$ cat src/rtl/shift_seq_pkg.sv
// Shared encodings, FSM states and small helpers for the shift operand sequencer.
package shift_seq_pkg;

    localparam int AMT_FULL = 32;

    localparam logic [1:0] MODE_REG    = 2'b00;
    localparam logic [1:0] MODE_ROTIMM = 2'b01;
    localparam logic [1:0] MODE_MEM    = 2'b10;

    localparam logic [1:0] SH_LSL = 2'b00;
    localparam logic [1:0] SH_LSR = 2'b01;
    localparam logic [1:0] SH_ASR = 2'b10;
    localparam logic [1:0] SH_ROR = 2'b11;

    typedef enum logic [1:0] {
        IDLE    = 2'b00,
        RS_WAIT = 2'b01,
        ISSUE   = 2'b10
    } seq_state_e;

    // Register-specified shift: data-processing form, bit4 set, bit7 clear.
    function automatic logic needs_rs_f(input logic mem_sel, input logic imm, input logic [11:0] field);
        return !mem_sel && !imm && field[4] && !field[7];
    endfunction

endpackage

$ cat src/rtl/shift_field_decode.sv
// Combinational decode of an operand-2 field (plus Rs byte) into explicit shifter controls,
// folding in the ARM #0 special cases so the shifter itself stays mechanical.
module shift_field_decode
    import shift_seq_pkg::*;
#(
    parameter int AMT_W = 6
) (
    input  logic             mem_sel_i,
    input  logic             imm_i,
    input  logic [11:0]      field_i,
    input  logic [7:0]       rs_byte_i,
    output logic [1:0]       mode_o,
    output logic [1:0]       sh_type_o,
    output logic [AMT_W-1:0] amt_o,
    output logic             rrx_o,
    output logic             illegal_o,
    output logic             needs_rs_o
);

    logic [4:0] imm_amt;

    assign imm_amt    = field_i[11:7];
    assign needs_rs_o = needs_rs_f(mem_sel_i, imm_i, field_i);

    // Field decode, priority mem offset > rotated immediate > immediate shift > register shift.
    always_comb begin
        mode_o    = MODE_REG;
        sh_type_o = SH_LSL;
        amt_o     = '0;
        rrx_o     = 1'b0;
        illegal_o = 1'b0;
        if (mem_sel_i) begin
            mode_o = MODE_MEM;
        end else if (imm_i) begin
            mode_o    = MODE_ROTIMM;
            sh_type_o = SH_ROR;
            amt_o     = AMT_W'({field_i[11:8], 1'b0});
        end else if (!field_i[4]) begin
            sh_type_o = field_i[6:5];
            if (imm_amt != 5'd0) begin
                amt_o = AMT_W'(imm_amt);
            end else begin
                case (field_i[6:5])
                    SH_LSR, SH_ASR: amt_o = AMT_W'(AMT_FULL);
                    SH_ROR:         rrx_o = 1'b1;
                    default:        amt_o = '0;
                endcase
            end
        end else if (field_i[7]) begin
            illegal_o = 1'b1;
        end else begin
            sh_type_o = field_i[6:5];
            if (rs_byte_i == 8'd0) begin
                amt_o = '0;
            end else if (rs_byte_i >= 8'd32) begin
                // Rotation by >=32 is periodic; the linear shifts saturate.
                if (field_i[6:5] == SH_ROR) begin
                    amt_o = AMT_W'(rs_byte_i[4:0]);
                end else begin
                    amt_o = AMT_W'(AMT_FULL);
                end
            end else begin
                amt_o = AMT_W'(rs_byte_i[4:0]);
            end
        end
    end

endmodule

$ cat src/rtl/shift_operand_sequencer.sv
// EXE-stage controller ahead of the Val2 shifter: resolves operand-2 fields into registered
// shifter controls and sequences the extra Rs read for register-specified shifts.
module shift_operand_sequencer
    import shift_seq_pkg::*;
#(
    parameter int IDX_W = 4,
    parameter int AMT_W = 6
) (
    input  logic             clk,
    input  logic             rst,
    input  logic             flush,
    input  logic             in_valid,
    output logic             in_ready,
    input  logic             in_mem_sel,
    input  logic             in_imm,
    input  logic [11:0]      in_shift_operand,
    input  logic [IDX_W-1:0] in_rs_idx,
    output logic             rs_req,
    output logic [IDX_W-1:0] rs_idx,
    input  logic             rs_valid,
    input  logic [7:0]       rs_data,
    output logic             out_valid,
    input  logic             out_ready,
    output logic [1:0]       out_mode,
    output logic [1:0]       out_sh_type,
    output logic [AMT_W-1:0] out_sh_amt,
    output logic             out_rrx,
    output logic [11:0]      out_imm12,
    output logic             out_illegal
);

    seq_state_e       state_q, state_d;
    logic             req_mem_sel_q, req_mem_sel_d;
    logic             req_imm_q, req_imm_d;
    logic [11:0]      req_field_q, req_field_d;
    logic [IDX_W-1:0] rs_idx_q, rs_idx_d;
    logic             rs_req_q, rs_req_d;
    logic             out_valid_q, out_valid_d;
    logic [1:0]       mode_q, mode_d;
    logic [1:0]       type_q, type_d;
    logic [AMT_W-1:0] amt_q, amt_d;
    logic             rrx_q, rrx_d;
    logic [11:0]      imm12_q, imm12_d;
    logic             illegal_q, illegal_d;

    logic             accept;
    logic             dec_from_req;
    logic             dec_mem_sel, dec_imm;
    logic [11:0]      dec_field;
    logic [7:0]       dec_rs_byte;
    logic [1:0]       dec_mode, dec_type;
    logic [AMT_W-1:0] dec_amt;
    logic             dec_rrx, dec_illegal, dec_needs_rs;

    // One decoder serves both paths: live inputs at accept, the captured request once Rs arrives.
    assign dec_from_req = (state_q == RS_WAIT);
    assign dec_mem_sel  = dec_from_req ? req_mem_sel_q : in_mem_sel;
    assign dec_imm      = dec_from_req ? req_imm_q     : in_imm;
    assign dec_field    = dec_from_req ? req_field_q   : in_shift_operand;
    assign dec_rs_byte  = dec_from_req ? rs_data       : 8'd0;

    shift_field_decode #(.AMT_W(AMT_W)) u_decode (
        .mem_sel_i  (dec_mem_sel),
        .imm_i      (dec_imm),
        .field_i    (dec_field),
        .rs_byte_i  (dec_rs_byte),
        .mode_o     (dec_mode),
        .sh_type_o  (dec_type),
        .amt_o      (dec_amt),
        .rrx_o      (dec_rrx),
        .illegal_o  (dec_illegal),
        .needs_rs_o (dec_needs_rs)
    );

    // Handshake: ready in IDLE or when the issued controls are being consumed; flush blocks accept.
    always_comb begin
        in_ready = 1'b0;
        if (flush) begin
            in_ready = 1'b0;
        end else if (state_q == IDLE) begin
            in_ready = 1'b1;
        end else if ((state_q == ISSUE) && out_ready) begin
            in_ready = 1'b1;
        end else begin
            in_ready = 1'b0;
        end
        accept = in_valid && in_ready;
    end

    // Next-state and next-output logic.
    always_comb begin
        state_d       = state_q;
        req_mem_sel_d = req_mem_sel_q;
        req_imm_d     = req_imm_q;
        req_field_d   = req_field_q;
        rs_idx_d      = rs_idx_q;
        rs_req_d      = rs_req_q;
        out_valid_d   = out_valid_q;
        mode_d        = mode_q;
        type_d        = type_q;
        amt_d         = amt_q;
        rrx_d         = rrx_q;
        imm12_d       = imm12_q;
        illegal_d     = illegal_q;
        if (flush) begin
            state_d       = IDLE;
            req_mem_sel_d = 1'b0;
            req_imm_d     = 1'b0;
            req_field_d   = 12'd0;
            rs_idx_d      = '0;
            rs_req_d      = 1'b0;
            out_valid_d   = 1'b0;
            mode_d        = 2'b00;
            type_d        = 2'b00;
            amt_d         = '0;
            rrx_d         = 1'b0;
            imm12_d       = 12'd0;
            illegal_d     = 1'b0;
        end else begin
            case (state_q)
                IDLE, ISSUE: begin
                    if (accept) begin
                        req_mem_sel_d = in_mem_sel;
                        req_imm_d     = in_imm;
                        req_field_d   = in_shift_operand;
                        rs_idx_d      = in_rs_idx;
                        imm12_d       = in_shift_operand;
                        mode_d        = dec_mode;
                        type_d        = dec_type;
                        amt_d         = dec_amt;
                        rrx_d         = dec_rrx;
                        illegal_d     = dec_illegal;
                        if (dec_needs_rs) begin
                            state_d     = RS_WAIT;
                            rs_req_d    = 1'b1;
                            out_valid_d = 1'b0;
                        end else begin
                            state_d     = ISSUE;
                            rs_req_d    = 1'b0;
                            out_valid_d = 1'b1;
                        end
                    end else if ((state_q == ISSUE) && out_ready) begin
                        state_d     = IDLE;
                        out_valid_d = 1'b0;
                    end else begin
                        state_d = state_q;
                    end
                end
                RS_WAIT: begin
                    if (rs_valid) begin
                        state_d     = ISSUE;
                        rs_req_d    = 1'b0;
                        out_valid_d = 1'b1;
                        mode_d      = dec_mode;
                        type_d      = dec_type;
                        amt_d       = dec_amt;
                        rrx_d       = dec_rrx;
                        illegal_d   = dec_illegal;
                    end else begin
                        state_d = RS_WAIT;
                    end
                end
                default: begin
                    state_d     = IDLE;
                    rs_req_d    = 1'b0;
                    out_valid_d = 1'b0;
                end
            endcase
        end
    end

    // State and output registers with synchronous reset.
    always_ff @(posedge clk) begin
        if (rst) begin
            state_q       <= IDLE;
            req_mem_sel_q <= 1'b0;
            req_imm_q     <= 1'b0;
            req_field_q   <= 12'd0;
            rs_idx_q      <= '0;
            rs_req_q      <= 1'b0;
            out_valid_q   <= 1'b0;
            mode_q        <= 2'b00;
            type_q        <= 2'b00;
            amt_q         <= '0;
            rrx_q         <= 1'b0;
            imm12_q       <= 12'd0;
            illegal_q     <= 1'b0;
        end else begin
            state_q       <= state_d;
            req_mem_sel_q <= req_mem_sel_d;
            req_imm_q     <= req_imm_d;
            req_field_q   <= req_field_d;
            rs_idx_q      <= rs_idx_d;
            rs_req_q      <= rs_req_d;
            out_valid_q   <= out_valid_d;
            mode_q        <= mode_d;
            type_q        <= type_d;
            amt_q         <= amt_d;
            rrx_q         <= rrx_d;
            imm12_q       <= imm12_d;
            illegal_q     <= illegal_d;
        end
    end

    assign rs_req      = rs_req_q;
    assign rs_idx      = rs_idx_q;
    assign out_valid   = out_valid_q;
    assign out_mode    = mode_q;
    assign out_sh_type = type_q;
    assign out_sh_amt  = amt_q;
    assign out_rrx     = rrx_q;
    assign out_imm12   = imm12_q;
    assign out_illegal = illegal_q;

endmodule

$ cat config.mk
export PLATFORM = ihp-sg13g2
export DESIGN_NAME = shift_operand_sequencer
export DESIGN_NICKNAME = d
export VERILOG_FILES = /design/src/rtl/shift_seq_pkg.sv /design/src/rtl/shift_field_decode.sv /design/src/rtl/shift_operand_sequencer.sv
export SDC_FILE = /design/constraint.sdc
export NUM_CORES = 1
export LEC_CHECK = 0
export ABC_AREA = 0
export CAP_MARGIN = 25
export CORE_MARGIN = 20
export CORE_UTILIZATION = 25
export CTS_BUF_LIST = sg13g2_buf_8
export CTS_CLUSTER_DIAMETER = 200
export DETAILED_ROUTE_END_ITERATION = 8
export DONT_BUFFER_PORTS = 1
export GPL_TIMING_DRIVEN = 0
export PLACE_DENSITY = 0.46
export SLEW_MARGIN = 0
export SYNTH_ARGS = -nofsm -noshare
export SYNTH_HDL_FRONTEND = slang
export SYNTH_SLANG_ARGS = --single-unit
$ cat constraint.sdc
create_clock -name clk -period 1.3 [get_ports clk]
set_input_delay 0.26 -clock clk [delete_from_list [all_inputs] [get_ports clk]]
set_output_delay 0.26 -clock clk [all_outputs]
set_load 0.01 [all_outputs]
$ cat ihp-sg13g2_excerpts/config.mk
# From ihp-sg13g2/config.mk (excerpt)
# The design's config.mk overrides what is set with ?=.
export DONT_USE_CELLS += \
sg13g2_lgcp_1 \
sg13g2_sighold \
sg13g2_slgcp_1 \
sg13g2_dfrbp_2
export IO_PLACER_V ?= Metal2
export IO_PLACER_H ?= Metal3
export MIN_ROUTING_LAYER    ?= Metal2
export MAX_ROUTING_LAYER    ?= Metal5
$ cat ihp-sg13g2_excerpts/tech.lef
# From ihp-sg13g2/lef/sg13g2_tech.lef (excerpt)
LAYER Metal1
  TYPE ROUTING ;
  DIRECTION HORIZONTAL ;
  PITCH 0.42 ;
  WIDTH 0.16 ;
END Metal1
LAYER Metal2
  TYPE ROUTING ;
  DIRECTION VERTICAL ;
  PITCH 0.48 ;
  WIDTH 0.20 ;
END Metal2
LAYER Metal3
  TYPE ROUTING ;
  DIRECTION HORIZONTAL ;
  PITCH 0.42 ;
  WIDTH 0.20 ;
END Metal3
LAYER Metal4
  TYPE ROUTING ;
  DIRECTION VERTICAL ;
  PITCH 0.48 ;
  WIDTH 0.20 ;
END Metal4
LAYER Metal5
  TYPE ROUTING ;
  DIRECTION HORIZONTAL ;
  PITCH 0.42 ;
  WIDTH 0.20 ;
END Metal5
# From ihp-sg13g2/lef/sg13g2_stdcell.lef (excerpt)
SITE CoreSite
  CLASS CORE ;
  SIZE 0.48 BY 3.78 ;
END CoreSite
$ cat ihp-sg13g2_excerpts/setRC.tcl
# From ihp-sg13g2/setRC.tcl (excerpt)
# kohm/um and pF/um, for estimates until the routed wires are extracted.
set_layer_rc -layer Metal2 -resistance 2.53519E-03 -capacitance 1.69121E-04
set_layer_rc -layer Metal3 -resistance 1.54329E-03 -capacitance 1.82832E-04
set_layer_rc -layer Metal4 -resistance 6.31424E-04 -capacitance 1.66454E-04
set_layer_rc -layer Metal5 -resistance 6.84051E-04 -capacitance 8.57431E-05
set_wire_rc -signal -resistance 2.07259E-03 -capacitance 1.73072E-04
set_wire_rc -clock -resistance 2.48603E-03 -capacitance 1.44812E-04
$ cat ihp-sg13g2_excerpts/cells.lib
/* An excerpt, not the whole library; the values are those that the flow read. It holds, for a
   selection of cell families, the type with the most total area after synthesis of run 1. Some
   cells of the worst setup path after synthesis of run 1 are included. Delay tables are given for
   some arcs of that path, cut to the rows and columns near its slews and loads. Where several
   tables fit an arc's edges, the slowest sets its delay; tables that set no delay on this path are
   left out. Further tables are examples, with their first few index points only. Everything else is
   left out. */
/* ihp-sg13g2/lib/sg13g2_stdcell_typ_1p20V_25C.lib */
library (sg13g2_stdcell_typ_1p20V_25C) {
  delay_model : table_lookup;
  capacitive_load_unit (1,pf);
  leakage_power_unit : "1pW";
  time_unit : "1ns";
  voltage_unit : "1V";
  input_threshold_pct_fall : 50;
  input_threshold_pct_rise : 50;
  nom_temperature : 25;
  nom_voltage : 1.2;
  output_threshold_pct_fall : 50;
  output_threshold_pct_rise : 50;
  slew_lower_threshold_pct_fall : 20;
  slew_lower_threshold_pct_rise : 20;
  slew_upper_threshold_pct_fall : 80;
  slew_upper_threshold_pct_rise : 80;
  operating_conditions (sg13g2_stdcell_typ_1p20V_25C) {
    process : 1;
    temperature : 25;
    voltage : 1.2;
  }
  lu_table_template (TIMING_DELAY_7x7ds1) {
    variable_1 : input_net_transition;
    variable_2 : total_output_net_capacitance;
  }
  power_lut_template (passive_POWER_7x1ds1) {
    variable_1 : input_transition_time;
  }
  cell (sg13g2_a21oi_1) {
    area : 9.072;
    cell_leakage_power : 114.477;
    pin (Y) {
      direction : "output";
      function : "!((A1*A2)+B1)";
      max_capacitance : 0.3;
    }
    pin (A1) {
      direction : "input";
      capacitance : 0.00301392;
      rise_capacitance : 0.00298592;
      fall_capacitance : 0.00304192;
    }
    pin (A2) {
      direction : "input";
      capacitance : 0.00304949;
      rise_capacitance : 0.00309582;
      fall_capacitance : 0.00300316;
    }
    pin (B1) {
      direction : "input";
      capacitance : 0.00287829;
      rise_capacitance : 0.0029488;
      fall_capacitance : 0.00280779;
    }
  }
  cell (sg13g2_a221oi_1) {
    area : 14.5152;
    pin (Y) {
      direction : "output";
      function : "!((A1*A2)+(B1*B2)+C1)";
      max_capacitance : 0.3;
      timing () {
        related_pin : "B2";
        timing_sense : negative_unate;
        timing_type : combinational;
        when : "(A1 * !A2 * B1 * !C1)";
        cell_rise (TIMING_DELAY_7x7ds1) {
          index_1 ("0.0186, 0.0966");
          index_2 ("0.001, 0.0234");
          values ( \
            "0.107336, 0.3069", \
            "0.136267, 0.33759" \
          );
        }
      }
    }
    pin (A1) {
      direction : "input";
      capacitance : 0.00296655;
      rise_capacitance : 0.00294125;
      fall_capacitance : 0.00299185;
    }
    pin (A2) {
      direction : "input";
      capacitance : 0.00300247;
      rise_capacitance : 0.00305076;
      fall_capacitance : 0.00295419;
    }
    pin (B1) {
      direction : "input";
      capacitance : 0.00292453;
      rise_capacitance : 0.00291621;
      fall_capacitance : 0.00293285;
    }
    pin (B2) {
      direction : "input";
      capacitance : 0.00302059;
      rise_capacitance : 0.00308525;
      fall_capacitance : 0.00295594;
    }
    pin (C1) {
      direction : "input";
      capacitance : 0.0028559;
      rise_capacitance : 0.00293337;
      fall_capacitance : 0.00277843;
    }
  }
  cell (sg13g2_buf_4) {
    area : 14.5152;
    pin (X) {
      direction : "output";
      function : "A";
      max_capacitance : 1.2;
      timing () {
        related_pin : "A";
        timing_sense : positive_unate;
        timing_type : combinational;
        cell_rise (TIMING_DELAY_7x7ds1) {
          index_1 ("0.0186, 0.0966, 0.174");
          index_2 ("0.001, 0.0936");
          values ( \
            "0.0708627, 0.146472", \
            "0.112562, 0.189354", \
            "0.142069, 0.221334" \
          );
        }
      }
    }
    pin (A) {
      direction : "input";
      capacitance : 0.00370215;
      rise_capacitance : 0.0038592;
      fall_capacitance : 0.00354511;
    }
  }
  cell (sg13g2_dfrbpq_1) {
    area : 48.9888;
    cell_leakage_power : 510.516;
    pin (Q) {
      direction : "output";
      function : "IQ";
      max_capacitance : 0.3;
      timing () {
        related_pin : "CLK";
        timing_sense : non_unate;
        timing_type : rising_edge;
        cell_rise (TIMING_DELAY_7x7ds1) {
          index_1 ("0.0186, 0.0966");
          index_2 ("0.001, 0.0234, 0.039");
          values ( \
            "0.156312, 0.221556, 0.264872", \
            "0.193883, 0.259702, 0.303134" \
          );
        }
      }
    }
    pin (CLK) {
      direction : "input";
      capacitance : 0.00276968;
      rise_capacitance : 0.00296935;
      fall_capacitance : 0.00253673;
      internal_power () {
        rise_power (passive_POWER_7x1ds1) {
          index_1 ("0.0186, 0.0966, 0.174");
          values ( \
            "0.0110468, 0.0106605, 0.0106869" \
          );
        }
      }
    }
    pin (D) {
      direction : "input";
      capacitance : 0.00141962;
      rise_capacitance : 0.00140953;
      fall_capacitance : 0.00142972;
    }
    pin (RESET_B) {
      direction : "input";
      capacitance : 0.00508666;
      rise_capacitance : 0.00509659;
      fall_capacitance : 0.00507838;
    }
    ff (IQ,IQN) {
      clear : "RESET_B'";
      clocked_on : "CLK";
      next_state : "D";
    }
  }
  cell (sg13g2_mux2_1) {
    area : 18.144;
    cell_leakage_power : 246.339;
    pin (X) {
      direction : "output";
      function : "(!S*A0)+(S*A1)";
      max_capacitance : 0.3;
      timing () {
        related_pin : "S";
        timing_sense : negative_unate;
        timing_type : combinational;
        when : "(A0 * !A1)";
        cell_fall (TIMING_DELAY_7x7ds1) {
          index_1 ("0.0186, 0.0966");
          index_2 ("0.001, 0.0234, 0.039");
          values ( \
            "0.138607, 0.204684, 0.240811", \
            "0.171992, 0.237997, 0.274246" \
          );
        }
      }
    }
    pin (A0) {
      direction : "input";
      capacitance : 0.00278055;
      rise_capacitance : 0.00282301;
      fall_capacitance : 0.00273808;
    }
    pin (A1) {
      direction : "input";
      capacitance : 0.00288461;
      rise_capacitance : 0.0029269;
      fall_capacitance : 0.00284232;
    }
    pin (S) {
      direction : "input";
      capacitance : 0.00505031;
      rise_capacitance : 0.00509659;
      fall_capacitance : 0.00500403;
    }
  }
  cell (sg13g2_nand2_1) {
    area : 7.2576;
    cell_leakage_power : 81.2456;
    pin (Y) {
      direction : "output";
      function : "!(A*B)";
      max_capacitance : 0.3;
    }
    pin (A) {
      direction : "input";
      capacitance : 0.00288593;
      rise_capacitance : 0.00292764;
      fall_capacitance : 0.00284422;
    }
    pin (B) {
      direction : "input";
      capacitance : 0.00297812;
      rise_capacitance : 0.00309603;
      fall_capacitance : 0.0028602;
    }
  }
  cell (sg13g2_nand2b_1) {
    area : 9.072;
    pin (Y) {
      direction : "output";
      function : "!(!A_N*B)";
      max_capacitance : 0.3;
      timing () {
        related_pin : "A_N";
        timing_sense : positive_unate;
        timing_type : combinational;
        cell_rise (TIMING_DELAY_7x7ds1) {
          index_1 ("0.0186, 0.0966");
          index_2 ("0.001, 0.0234");
          values ( \
            "0.0520899, 0.117563", \
            "0.0854411, 0.151485" \
          );
        }
      }
    }
    pin (A_N) {
      direction : "input";
      capacitance : 0.00224218;
      rise_capacitance : 0.0022721;
      fall_capacitance : 0.00221226;
    }
    pin (B) {
      direction : "input";
      capacitance : 0.00302537;
      rise_capacitance : 0.00314371;
      fall_capacitance : 0.00290704;
    }
  }
  cell (sg13g2_nor2_1) {
    area : 7.2576;
    cell_leakage_power : 82.9235;
    pin (Y) {
      direction : "output";
      function : "!(A+B)";
      max_capacitance : 0.3;
    }
    pin (A) {
      direction : "input";
      capacitance : 0.00304068;
      rise_capacitance : 0.00301218;
      fall_capacitance : 0.00306918;
    }
    pin (B) {
      direction : "input";
      capacitance : 0.00291906;
      rise_capacitance : 0.00299277;
      fall_capacitance : 0.00284534;
    }
  }
  cell (sg13g2_nor3_1) {
    area : 9.072;
    pin (Y) {
      direction : "output";
      function : "!(A+B+C)";
      max_capacitance : 0.3;
      timing () {
        related_pin : "B";
        timing_sense : negative_unate;
        timing_type : combinational;
        cell_fall (TIMING_DELAY_7x7ds1) {
          index_1 ("0.0966, 0.174");
          index_2 ("0.001, 0.0234");
          values ( \
            "0.0555303, 0.123415", \
            "0.071386, 0.158705" \
          );
        }
      }
    }
    pin (A) {
      direction : "input";
      capacitance : 0.00301098;
      rise_capacitance : 0.00297013;
      fall_capacitance : 0.00305182;
    }
    pin (B) {
      direction : "input";
      capacitance : 0.00302226;
      rise_capacitance : 0.00301265;
      fall_capacitance : 0.00303188;
    }
    pin (C) {
      direction : "input";
      capacitance : 0.00289876;
      rise_capacitance : 0.00297618;
      fall_capacitance : 0.00282134;
    }
  }
}
==> Word level (Yosys, flattened, before mapping) <==
Cells that the tools add are included.
{ "word_totals": {"inputBits": 32, "output_inout_bits": 31, "regBits": 34} }
{ "op_classes": {"muxes": 60, "eq_ne": 8, "magnitude_cmp": 1, "n_reduce_logical": 19} }
{ "ops": {"columns": ["operator", "count"], "rows": [
  ["6-bit two-way mux", 11],
  ["1-bit two-way mux", 26],
  ["2-bit two-way mux", 13],
  ["12-bit two-way mux", 1],
  ["2-bit one-hot mux with 2 select lines", 3],
  ["6-bit one-hot mux with 2 select lines", 1],
  ["8-bit by 6-bit greater-or-equal comparator with 1-bit output (second input constant)", 1],
  ["8-bit logical NOT", 1],
  ["8-bit two-way mux", 1],
  ["1-bit one-hot mux with 2 select lines", 4],
  ["2-bit == test (second input constant)", 3],
  ["2-bit AND reduction", 3],
  ["2-bit OR reduction", 3],
  ["1-bit logical AND", 5],
  ["5-bit nonzero test", 1],
  ["2-bit by 1-bit == test with 1-bit output (second input constant)", 2],
  ["2-bit != test (second input constant)", 2],
  ["1-bit logical NOT", 3],
  ["3-bit != test (second input constant)", 1],
  ["3-bit AND reduction", 1],
  ["2-bit logical NOT", 1],
  ["2-bit nonzero test", 1]
]} }

==> Logic depth before layout (Yosys ltp) <==
Gate-level depths: netlist of run 1.
{ "logic_depth": {"depth_word": 12, "ltp_mapped": 7, "mapped_depth_nobuf": 5} }

==> Cells and area by module <==
Synthesis of run 1 repeated with hierarchy kept, for this count alone.
{ "hier_totals": {"hier_cells": 230, "area_unflattened_um2": 3681.4} }
{ "by_module_without_submodules": {"columns": ["module", "instances", "cells_each", "area_per_inst_um2", "seq_area_each_um2"], "rows": [
  ["shift_operand_sequencer", 1, 194, 3291.3, 1665.6],
  ["shift_field_decode", 1, 36, 390.1, 0.0]
]} }

==> Least setup slack after synthesis of run 1 <==
OpenSTA, ideal clock, no wires.
{ "synth_timing": {"kind": "reg-to-reg", "from": "register state_q[1]", "to": "register amt_q[4], in the netlist out_sh_amt[4]", "path_buffers": 2, "slack_ps": 297, "arrival_ps": 880, "stages_incl_launch_ff": 7, "setup_ps": 123, "cell_sequence": "dfrbpq_1 > nand2b_1 > buf_4 > buf_2 > mux2_1 > a221oi_1 > nor3_1"} }
{ "synth_between": {"elab_chain_cells": 12, "word_cells_on_any_way": 32, "cone_classes": "1 x order compare; 5 x eq/ne; 18 x mux; 8 x reduce/logical"} }
{ "synth_lines": {"columns": ["element", "line_no", "text"], "rows": [
  ["start, declared", "shift_operand_sequencer.sv:32", "seq_state_e state_q, state_d;"],
  ["start signal, assigned", "shift_operand_sequencer.sv:189", "state_q <= state_d;"],
  ["branches (longest 12 deep; another with 8-bit by 6-bit greater-or-equal comparator with 1-bit output)", null, null],
  ["end signal, assigned", "shift_operand_sequencer.sv:198", "amt_q <= amt_d;"],
  ["end, declared", "shift_operand_sequencer.sv:41", "logic [AMT_W-1:0] amt_q, amt_d;"]
]} }
Parallel ways; which one is timed is not known. The select of a mux whose other input is x is not followed.
A chain may end at the register's enable or synchronous reset.

==> Worst setup path in the final report of run 1 <==
Ends and elaborated chain as after synthesis.

==> The excerpt's cells in the synthesized netlist of run 1 <==
{ "synth_cells_by_type": {"columns": ["lib_cell", "count", "total_area_um2"], "rows": [
  ["dfrbpq_1", 34, 1665.6],
  ["nand2_1", 46, 333.8],
  ["a21oi_1", 35, 317.5],
  ["mux2_1", 8, 145.2],
  ["nor2_1", 14, 101.6],
  ["a221oi_1", 6, 87.1],
  ["nor3_1", 9, 81.6],
  ["buf_4", 2, 29.0],
  ["nand2b_1", 3, 27.2],
  ["types not in the excerpt (19)", 60, 576.9],
  ["total", 217, 3365.6]
]} }

==> Slew, load and delay along the worst setup path after synthesis of run 1 <==
OpenSTA, ideal clock, no wires.
{ "synth_path_start": {"kind": "reg-to-reg", "launch_clk_at_ns": 0.0000} }
{ "synth_arcs": {"columns": ["lib_cell", "arc", "edge_in_out", "in_slew_ns", "load_cap_pF", "arc_delay_ns", "out_arrival_ns"], "rows": [
  ["dfrbpq_1", "CLK -> Q", "rise -> rise", 0.0000, 0.0137, 0.1844, 0.1844],
  ["nand2b_1", "A_N -> Y", "rise -> rise", 0.0661, 0.0039, 0.0808, 0.2652],
  ["buf_4", "A -> X", "rise -> rise", 0.0421, 0.0401, 0.1155, 0.3807],
  ["buf_2", "A -> X", "rise -> rise", 0.0569, 0.0391, 0.1332, 0.5139],
  ["mux2_1", "S -> X", "rise -> fall", 0.0896, 0.0030, 0.1747, 0.6886],
  ["a221oi_1", "B2 -> Y", "fall -> rise", 0.0360, 0.0030, 0.1317, 0.8204],
  ["nor3_1", "B -> Y", "rise -> fall", 0.1081, 0.0014, 0.0592, 0.8796]
]} }
{ "synth_capture": {"arrival_ns": 0.8796, "required_ns": 1.1769, "slack_ns": 0.2972} }

==> run_results.csv, run 1 <==
group,metric,value,unit
placed_design,postPlaceCellArea,0.00369,mm²
drt,via_count,1677,
cts,cts.sinks,34,
worst_setup_path,cp.arrival,1.29,ns
sta,setup_ws,0.0626,ns
global_routing,grt_max_degree,9,
drt,avgViaCountPerCell,5.88,
floorplan,io_pins,63,
cells_and_area,fin_area,0.00403,mm²
floorplan,die_w,156,µm
placed_design,io_buffers,0,
floorplan,coreArea,0.0127,mm²
cells_and_area,syn_to_final_growth,19.8,%
floorplan,chipHeight,156,µm
sta,worst_slew_pin_slew,0.247,ns
yosys,seq_area_frac_synth,49.5,%
yosys,yosysWarnings,1,
cells_and_area,n_antenna_cell,0,
drt,finalWirelength,8.74,mm
placed_design,place_congestion,0.492,
global_routing,grtUsageTotal,5.15,%
cells_and_area,multiInputGateArea,0.00155,mm²
yosys,synth_area_per_cell,15.5,µm²
cells_and_area,register_area,0.00167,mm²
cells_and_area,layout-drive-gt1-share,10.5,%
global_routing,grt_first_pass_wirelength,13.1,mm
worst_setup_path,critPathKind,"flip-flop to flip-flop",
sta,tns,0,ns
global_routing,grt_pass1_vias,1753,
drt,metal3_length,3.73,mm
yosys,synthCells,217,
drt,avgRoutedWirePerCell,30.7,µm
cells_and_area,fin_util,31.8,%
cts,clk_latency,0.17,ns
floorplan,initial_utilization,26.5,%
sta,drv_slew,0,
placed_design,dp.final_hpwl,7.01,mm
worst_setup_path,end_kind,"flip-flop",
worst_setup_path,cp.required,1.35,ns
job,max_cap_violations,0,
yosys,ys_types,28,
cells_and_area,final_nets,313,
yosys,syn_area,0.00337,mm²
cells_and_area,fillCellCount,860,
worst_hold_path,hold_path_class,"primary input to flip-flop",
sta,drv_fanout,0,
worst_setup_path,critPathMaxFanout,8,
cts,path_clk_slew,0.03,ns
cts,cts_tree,"built",
cts,cts.path.max_buffers,2,
run_status,run_status,"completed",
floorplan,die_area,0.0243,mm²
drt,dr.pass1.iters,4,
worst_setup_path,start_kind,"flip-flop",
global_routing,grt-ovfl-total,0,
pwr,vdd_drop_max,5560,µV
floorplan,num_rows,29,
yosys,ys_ff_latch,34,
sta,timing.fmax,0.808,GHz
cts,cts-root-buf,"buf_8",
yosys,ys.flop_type,"dfrbpq_1",
global_routing,antenna_found_initial,0,
drt,routed-wl-metal4,88,µm
sta,finalSetupViolCount,0,
floorplan,tapCellCount,0,
cts,numCtsBuffers,9,
cells_and_area,stdcell_count,285,
drt,drc_errors,0,
placed_design,post-place-ws,-0.163,ns
sta,rsz0062_at_grt,"no",
drt,drt_iter0_markers,70,
cts,h-tree-depth,3,
sta,layout_min_cycle_time,1.24,ns
drt,postRouteAntennaNets,0,
sta,finalCritPeriodShare,95.2,%
pwr,leakage,552,nW
sta,skew,0.00275,ns
sta,hold_viol,0,
sta,relSlewSlack,90.1,%
drt,metal2Wirelength,4.91,mm
pwr,powerDensity,604,mW/mm²
placed_design,dp_cells,261,
-- flip-flops by register name, indices dropped and copies added, names as in the netlist --
| name | flops |
|---|---|
| req_mem_sel_q | 1 |
| req_imm_q | 1 |
| state_q | 2 |
| out_imm12 | 12 |
| rs_idx | 4 |
| out_sh_type | 2 |
| out_valid | 1 |
| rs_req | 1 |
| out_rrx | 1 |
| out_mode | 2 |
| out_sh_amt | 6 |
| out_illegal | 1 |
-- layout by cell type, fill, tap and decap left out --
cell and n:
a21oi_1 35, a221oi_1 6, a22oi_1 3, and2_1 1, buf_1 18, buf_2 8
buf_4 6, buf_8 9, dfrbpq_1 32, dfrbpq_2 2, inv_1 11, mux2_1 8
nand2_1 46, nand2_2 2, nand2b_1 3, nand3_1 12, nand3b_1 2, nand4_1 2
nor2_1 14, nor2b_1 2, nor2b_2 2, nor3_1 9, nor4_1 2, nor4_2 1
o21ai_1 6, or2_1 5, or3_1 2, tiehi 34, xnor2_1 1, xor2_1 1
-- Yosys cell counts (3+ instances only) --
| cell | instances | area share [%] |
|---|---|---|
| nand3_1 | 12 | 3.2 |
| nor2_1 | 14 | 3.0 |
| nand2_1 | 46 | 9.9 |
| buf_1 | 5 | 1.1 |
| buf_2 | 5 | 1.3 |
| o21ai_1 | 6 | 1.6 |
| nor3_1 | 9 | 2.4 |
| a22oi_1 | 3 | 0.97 |
| dfrbpq_1 | 34 | 49 |
| a221oi_1 | 6 | 2.6 |
| inv_1 | 5 | 0.81 |
| or2_1 | 5 | 1.3 |
| a21oi_1 | 35 | 9.4 |
| mux2_1 | 8 | 4.3 |
| nand2b_1 | 3 | 0.81 |
-- kinds of logic (layout without fill, tap and decap cells) --
| logic type | after synthesis | after routing | share of synthesized area (%) |
|---|---|---|---|
| buf+inv | 17 | 52 | 4.10 |
| compound gates | 50 | 50 | 14.6 |
| mux | 8 | 8 | 4.31 |
| other cells | 1 | 34 | 0.216 |
| simple gates | 105 | 105 | 26.4 |
| flops | 34 | 34 | 49.5 |
| xor+xnor | 2 | 2 | 0.863 |
-- where the power goes --
group	switching [mW]	internal [mW]
combinational	0.0783	0.0476
sequential	0.0169	1.44
clock	0.328	0.522
-- path summary, 6_finish.rpt --
check,from,to,slack [ns],cells past startpoint
min reg2reg,req_mem_sel_q,req_mem_sel_q,0.33,2
max,state_q[1],out_sh_amt[4],0.06,8
min,in_shift_operand[2],out_imm12[2],0.19,2
max reg2reg,state_q[1],out_sh_amt[4],0.06,8
-- metrics by stage --
step | hold WS [ns] | total power [mW]
2_1_floorplan | 0.295 | 1.56
3_3_place_gp | 0.312 | 1.59
3_5_place_dp | 0.323 | 1.60
4_1_cts | 0.181 | 2.46
5_1_grt | 0.176 | 2.53
6_report | 0.194 | 2.44
-- per-layer routing --
layer / part of all wire (%) / global-route usage, %
Metal5: 0.18 / 0
Metal4: 1.0 / 0
Metal3: 43 / 7.97
Metal2: 56 / 13.3
-- worst max-delay path, stage by stage, from the launching register on --
cell and delay (ns):
dfrbpq_2 0.20, nand2b_1 0.08, buf_4 0.10, buf_4 0.11
buf_2 0.10, buf_4 0.13, mux2_1 0.17, a221oi_1 0.16
nor3_1 0.07
-- area by class of cell --
type                       instances  share of cell area, %
sequential                        34                   41.4
multi-input combinational        165                   38.6
tie                               34                   6.12
clock buffer                       9                   5.26
timing repair buffer              20                   4.45
buffer                            12                   2.74
clock inverter                     6                  0.810
inverter                           5                  0.675
-- what timing repair did --
action | 4_1_cts | 5_1_grt
gates resized for setup | 5 | 6
hold buffers | 0 | 0
setup buffers | 4 | 5
endpoints found under the setup margin | 19 | 20
pin swaps | 2 | 3
(Power assumes the default switching activity.)
==> run 2, diff against run 1 <==
- ABC_AREA: 0 -> 1
- CORE_UTILIZATION: 25 -> 45
- CTS_CLUSTER_DIAMETER: 200 -> 120
- PLACE_DENSITY: 0.46 -> 0.69
==> run 2 against run 1 <==
Total power about the same. Non-clock buffer count down 4. Hold slack better by 0.013 ns. Cell area down 1.3%. Utilization up 27 points. Synthesized cell count up 7.4%. Highest routed layer is now Metal4.
==> run_results.csv, run 2 <==
group,metric,value,unit
run_status,run_status,"completed",
sta,relSlewSlack,87.4,%
drt,drt_iter0_markers,77,
pwr,p_switching,0.414,mW
cells_and_area,largest_reg_flops,12,
yosys,synth_area_per_cell,14.0,µm²
drt,drc_errors,0,
yosys,synthDominantCellAreaShare,51.0,%
worst_setup_path,cp.required,1.35,ns
sta,worst_slew_pin_slew,0.315,ns
cts,cts.sinks,34,
sta,layout_min_cycle_time,1.24,ns
worst_setup_path,end_kind,"flip-flop",
sta,timing.fmax,0.809,GHz
yosys,synthCells,233,
worst_setup_path,critPathKind,"flip-flop to flip-flop",
worst_setup_path,rr_worst_depth,11,
drt,avgRoutedWirePerCell,23.7,µm
yosys,yosysWarnings,1,
sta,hold_viol,0,
global_routing,grt_first_pass_wirelength,10.6,mm
drt,via_count,1563,
sta,drv_slew,0,
placed_design,place_congestion,0.519,
pwr,clockPowerShare,33.8,%
global_routing,grt_pass1_vias,1596,
cells_and_area,layout-drive-gt1-share,9.97,%
worst_setup_path,critPathLaunch,"state_q[0]",
floorplan,initial_utilization,48.4,%
cells_and_area,final_nets,329,
cts,clk_latency,0.17,ns
worst_setup_path,rr_startpoint,"state_q[0]",
pwr,comb_power_share,5.7,%
floorplan,coreArea,0.00674,mm²
floorplan,tapCellCount,0,
worst_setup_path,cp.arrival,1.29,ns
placed_design,io_buffers,0,
worst_hold_path,hold_path_class,"primary input to flip-flop",
cts,cts_tree,"built",
sta,finalSetupViolCount,0,
sta,drv_fanout,0,
cells_and_area,syn_to_final_growth,22.0,%
yosys,syn_area,0.00326,mm²
cts,cts.path.max_buffers,2,
global_routing,grtUsageTotal,6.46,%
cells_and_area,n_antenna_cell,0,
yosys,ys.flop_type,"dfrbpq_1",
sta,setup_ws,0.0643,ns
cells_and_area,fin_util,59.1,%
worst_setup_path,endpoint,"out_sh_amt[1]",
floorplan,die_w,125,µm
sta,skew,0.00386,ns
yosys,ys_ff_latch,34,
global_routing,antenna_found_initial,0,
cells_and_area,fillCellCount,392,
worst_setup_path,r2r_setup_slack,0.06,ns
sta,finalCritPeriodShare,95.1,%
worst_setup_path,start_kind,"flip-flop",
cells_and_area,mostFrequentLayoutCells,"nand2_1 (46), tiehi (34), inv_1 (33), o21ai_1 (32), dfrbpq_1 (32)",
cts,cts-root-buf,"buf_8",
floorplan,io_pins,63,
yosys,seq_area_frac_synth,51.0,%
sta,rsz0062_at_grt,"yes",
cells_and_area,multiInputGateArea,0.00139,mm²
drt,finalWirelength,7.14,mm
floorplan,num_rows,21,
yosys,ys_types,20,
cts,path_clk_slew,0.03,ns
drt,avgViaCountPerCell,5.19,
yosys,yosys.area.top_type,"dfrbpq_1",
job,max_cap_violations,0,
cells_and_area,layout_commonest_cell,"nand2_1",
floorplan,chipHeight,125,µm
yosys,yosysMostFrequentCell,"nand2_1",
pwr,leakage,187,nW
pwr,powerDensity,611,mW/mm²
cts,h-tree-depth,3,
placed_design,post-place-ws,-0.121,ns
drt,dr.pass1.iters,4,
worst_setup_path,critPathMaxFanout,7,
yosys,synth.area.top_cells,"dfrbpq_1 (51%), nand2_1 (10%), o21ai_1 (8.9%), a21oi_1 (8.3%), nor2_1 (5.8%)",
yosys,synthTopCellsByCount,"nand2_1 (47), dfrbpq_1 (34), o21ai_1 (32)",
pwr,power_frac_seq,60.5,%
floorplan,die_area,0.0157,mm²
pwr,switching_share,17.0,%
worst_setup_path,r2r-end,"out_sh_amt[1]",
pwr,vdd_drop_max,3260,µV
pwr,p_int,2.02,mW
pwr,power.total,2.44,mW
global_routing,grt_max_degree,9,
sta,timing.hold.ws,0.207,ns
global_routing,grt-ovfl-total,0,
cts,numCtsBuffers,9,
drt,postRouteAntennaNets,0,
cells_and_area,register_area,0.00167,mm²
placed_design,dp.final_hpwl,5.68,mm
-- run 2: cell types whose count changed after synthesis, sizes merged, moves of 5 or more --
cell	previous run	this run
or2	5	0
nand3	12	4
o21ai	6	32
nor2	14	28
nor3	9	2
mux2	8	0
inv	5	28
nand2b	3	8
a221oi	6	0
-- run 2: how the worst min path moves through the flow --
stage,startpoint,to,slack [ns],cells after the start
after floorplan,out_imm12[0],out_imm12[0],0.29,2
after global placement,out_imm12[1],out_imm12[1],0.31,2
after detailed placement,out_imm12[1],out_imm12[1],0.32,2
after CTS,in_imm,req_imm_q,0.20,2
after global routing,in_shift_operand[8],out_imm12[8],0.20,2
final,in_imm,req_imm_q,0.21,2
-- run 2: power by group through the flow --
| stage | Combinational, mW | Sequential (mW) | Clock [mW] |
|---|---|---|---|
| finish | 0.139 | 1.47 | 0.822 |
| global route | 0.159 | 1.48 | 0.885 |
| CTS | 0.129 | 1.48 | 0.838 |
| detailed placement | 0.127 | 1.49 | 0 |
| global placement | 0.118 | 1.49 | 0 |
| floorplan | 0.0958 | 1.48 | 0 |
-- run 2: logic make-up (layout without fill, tap and decap cells) --
group | after synthesis | after routing | synth area share (%)
AOI/OAI and AO/OA | 63 | 63 | 17.7
buffers and inverters | 36 | 71 | 6.84
other | 1 | 34 | 0.222
xor gates and xnor gates | 1 | 1 | 0.445
and+or+nand+nor | 98 | 98 | 23.8
DFF | 34 | 34 | 51.0
-- run 2: stage by stage --
step	setup TNS, ns	cell area (µm²)	cells
4_1_cts	0	3830	291
5_1_grt	-0.147	3980	301
3_5_place_dp	-1.19	3570	275
2_1_floorplan	0	3500	266
3_3_place_gp	0	3500	266
6_report	0	3980	301
-- run 2: what timing repair did --
action                     in CTS  in global routing
hold buffers                    0                  0
pin swaps                       3                  7
gates resized for setup         4                 14
setup buffers                   1                 10
setup endpoints to repair      24                 26
-- run 2: worst max-delay path, stage by stage (launching register included) --
cell	delay (ns)
dfrbpq_2	0.22
nand2_2	0.10
buf_8	0.10
buf_16	0.07
o21ai_1	0.14
inv_1	0.08
buf_1	0.08
a21oi_2	0.09
nand2b_1	0.09
nand2_2	0.04
nor2_2	0.04
nor2_2	0.05
-- run 2: final cells by class --
class	count	area share, %
flip-flops and latches	34	41.9
inverters	28	3.96
plain buffers	8	1.87
clock buffers	9	5.33
tie cells	34	6.20
clock inverters	6	0.820
repair buffers	20	5.01
multi-input cells	162	34.9
-- run 2: routing by layer --
metal | up-vias | routed length, µm | track usage, %
Metal1 | 871 | - | -
Metal2 | 676 | 3900 | 16.2
Metal3 | 16 | 3120 | 10.2
Metal4 | 0 | 115 | 0.210
Metal5 | - | 0 | 0
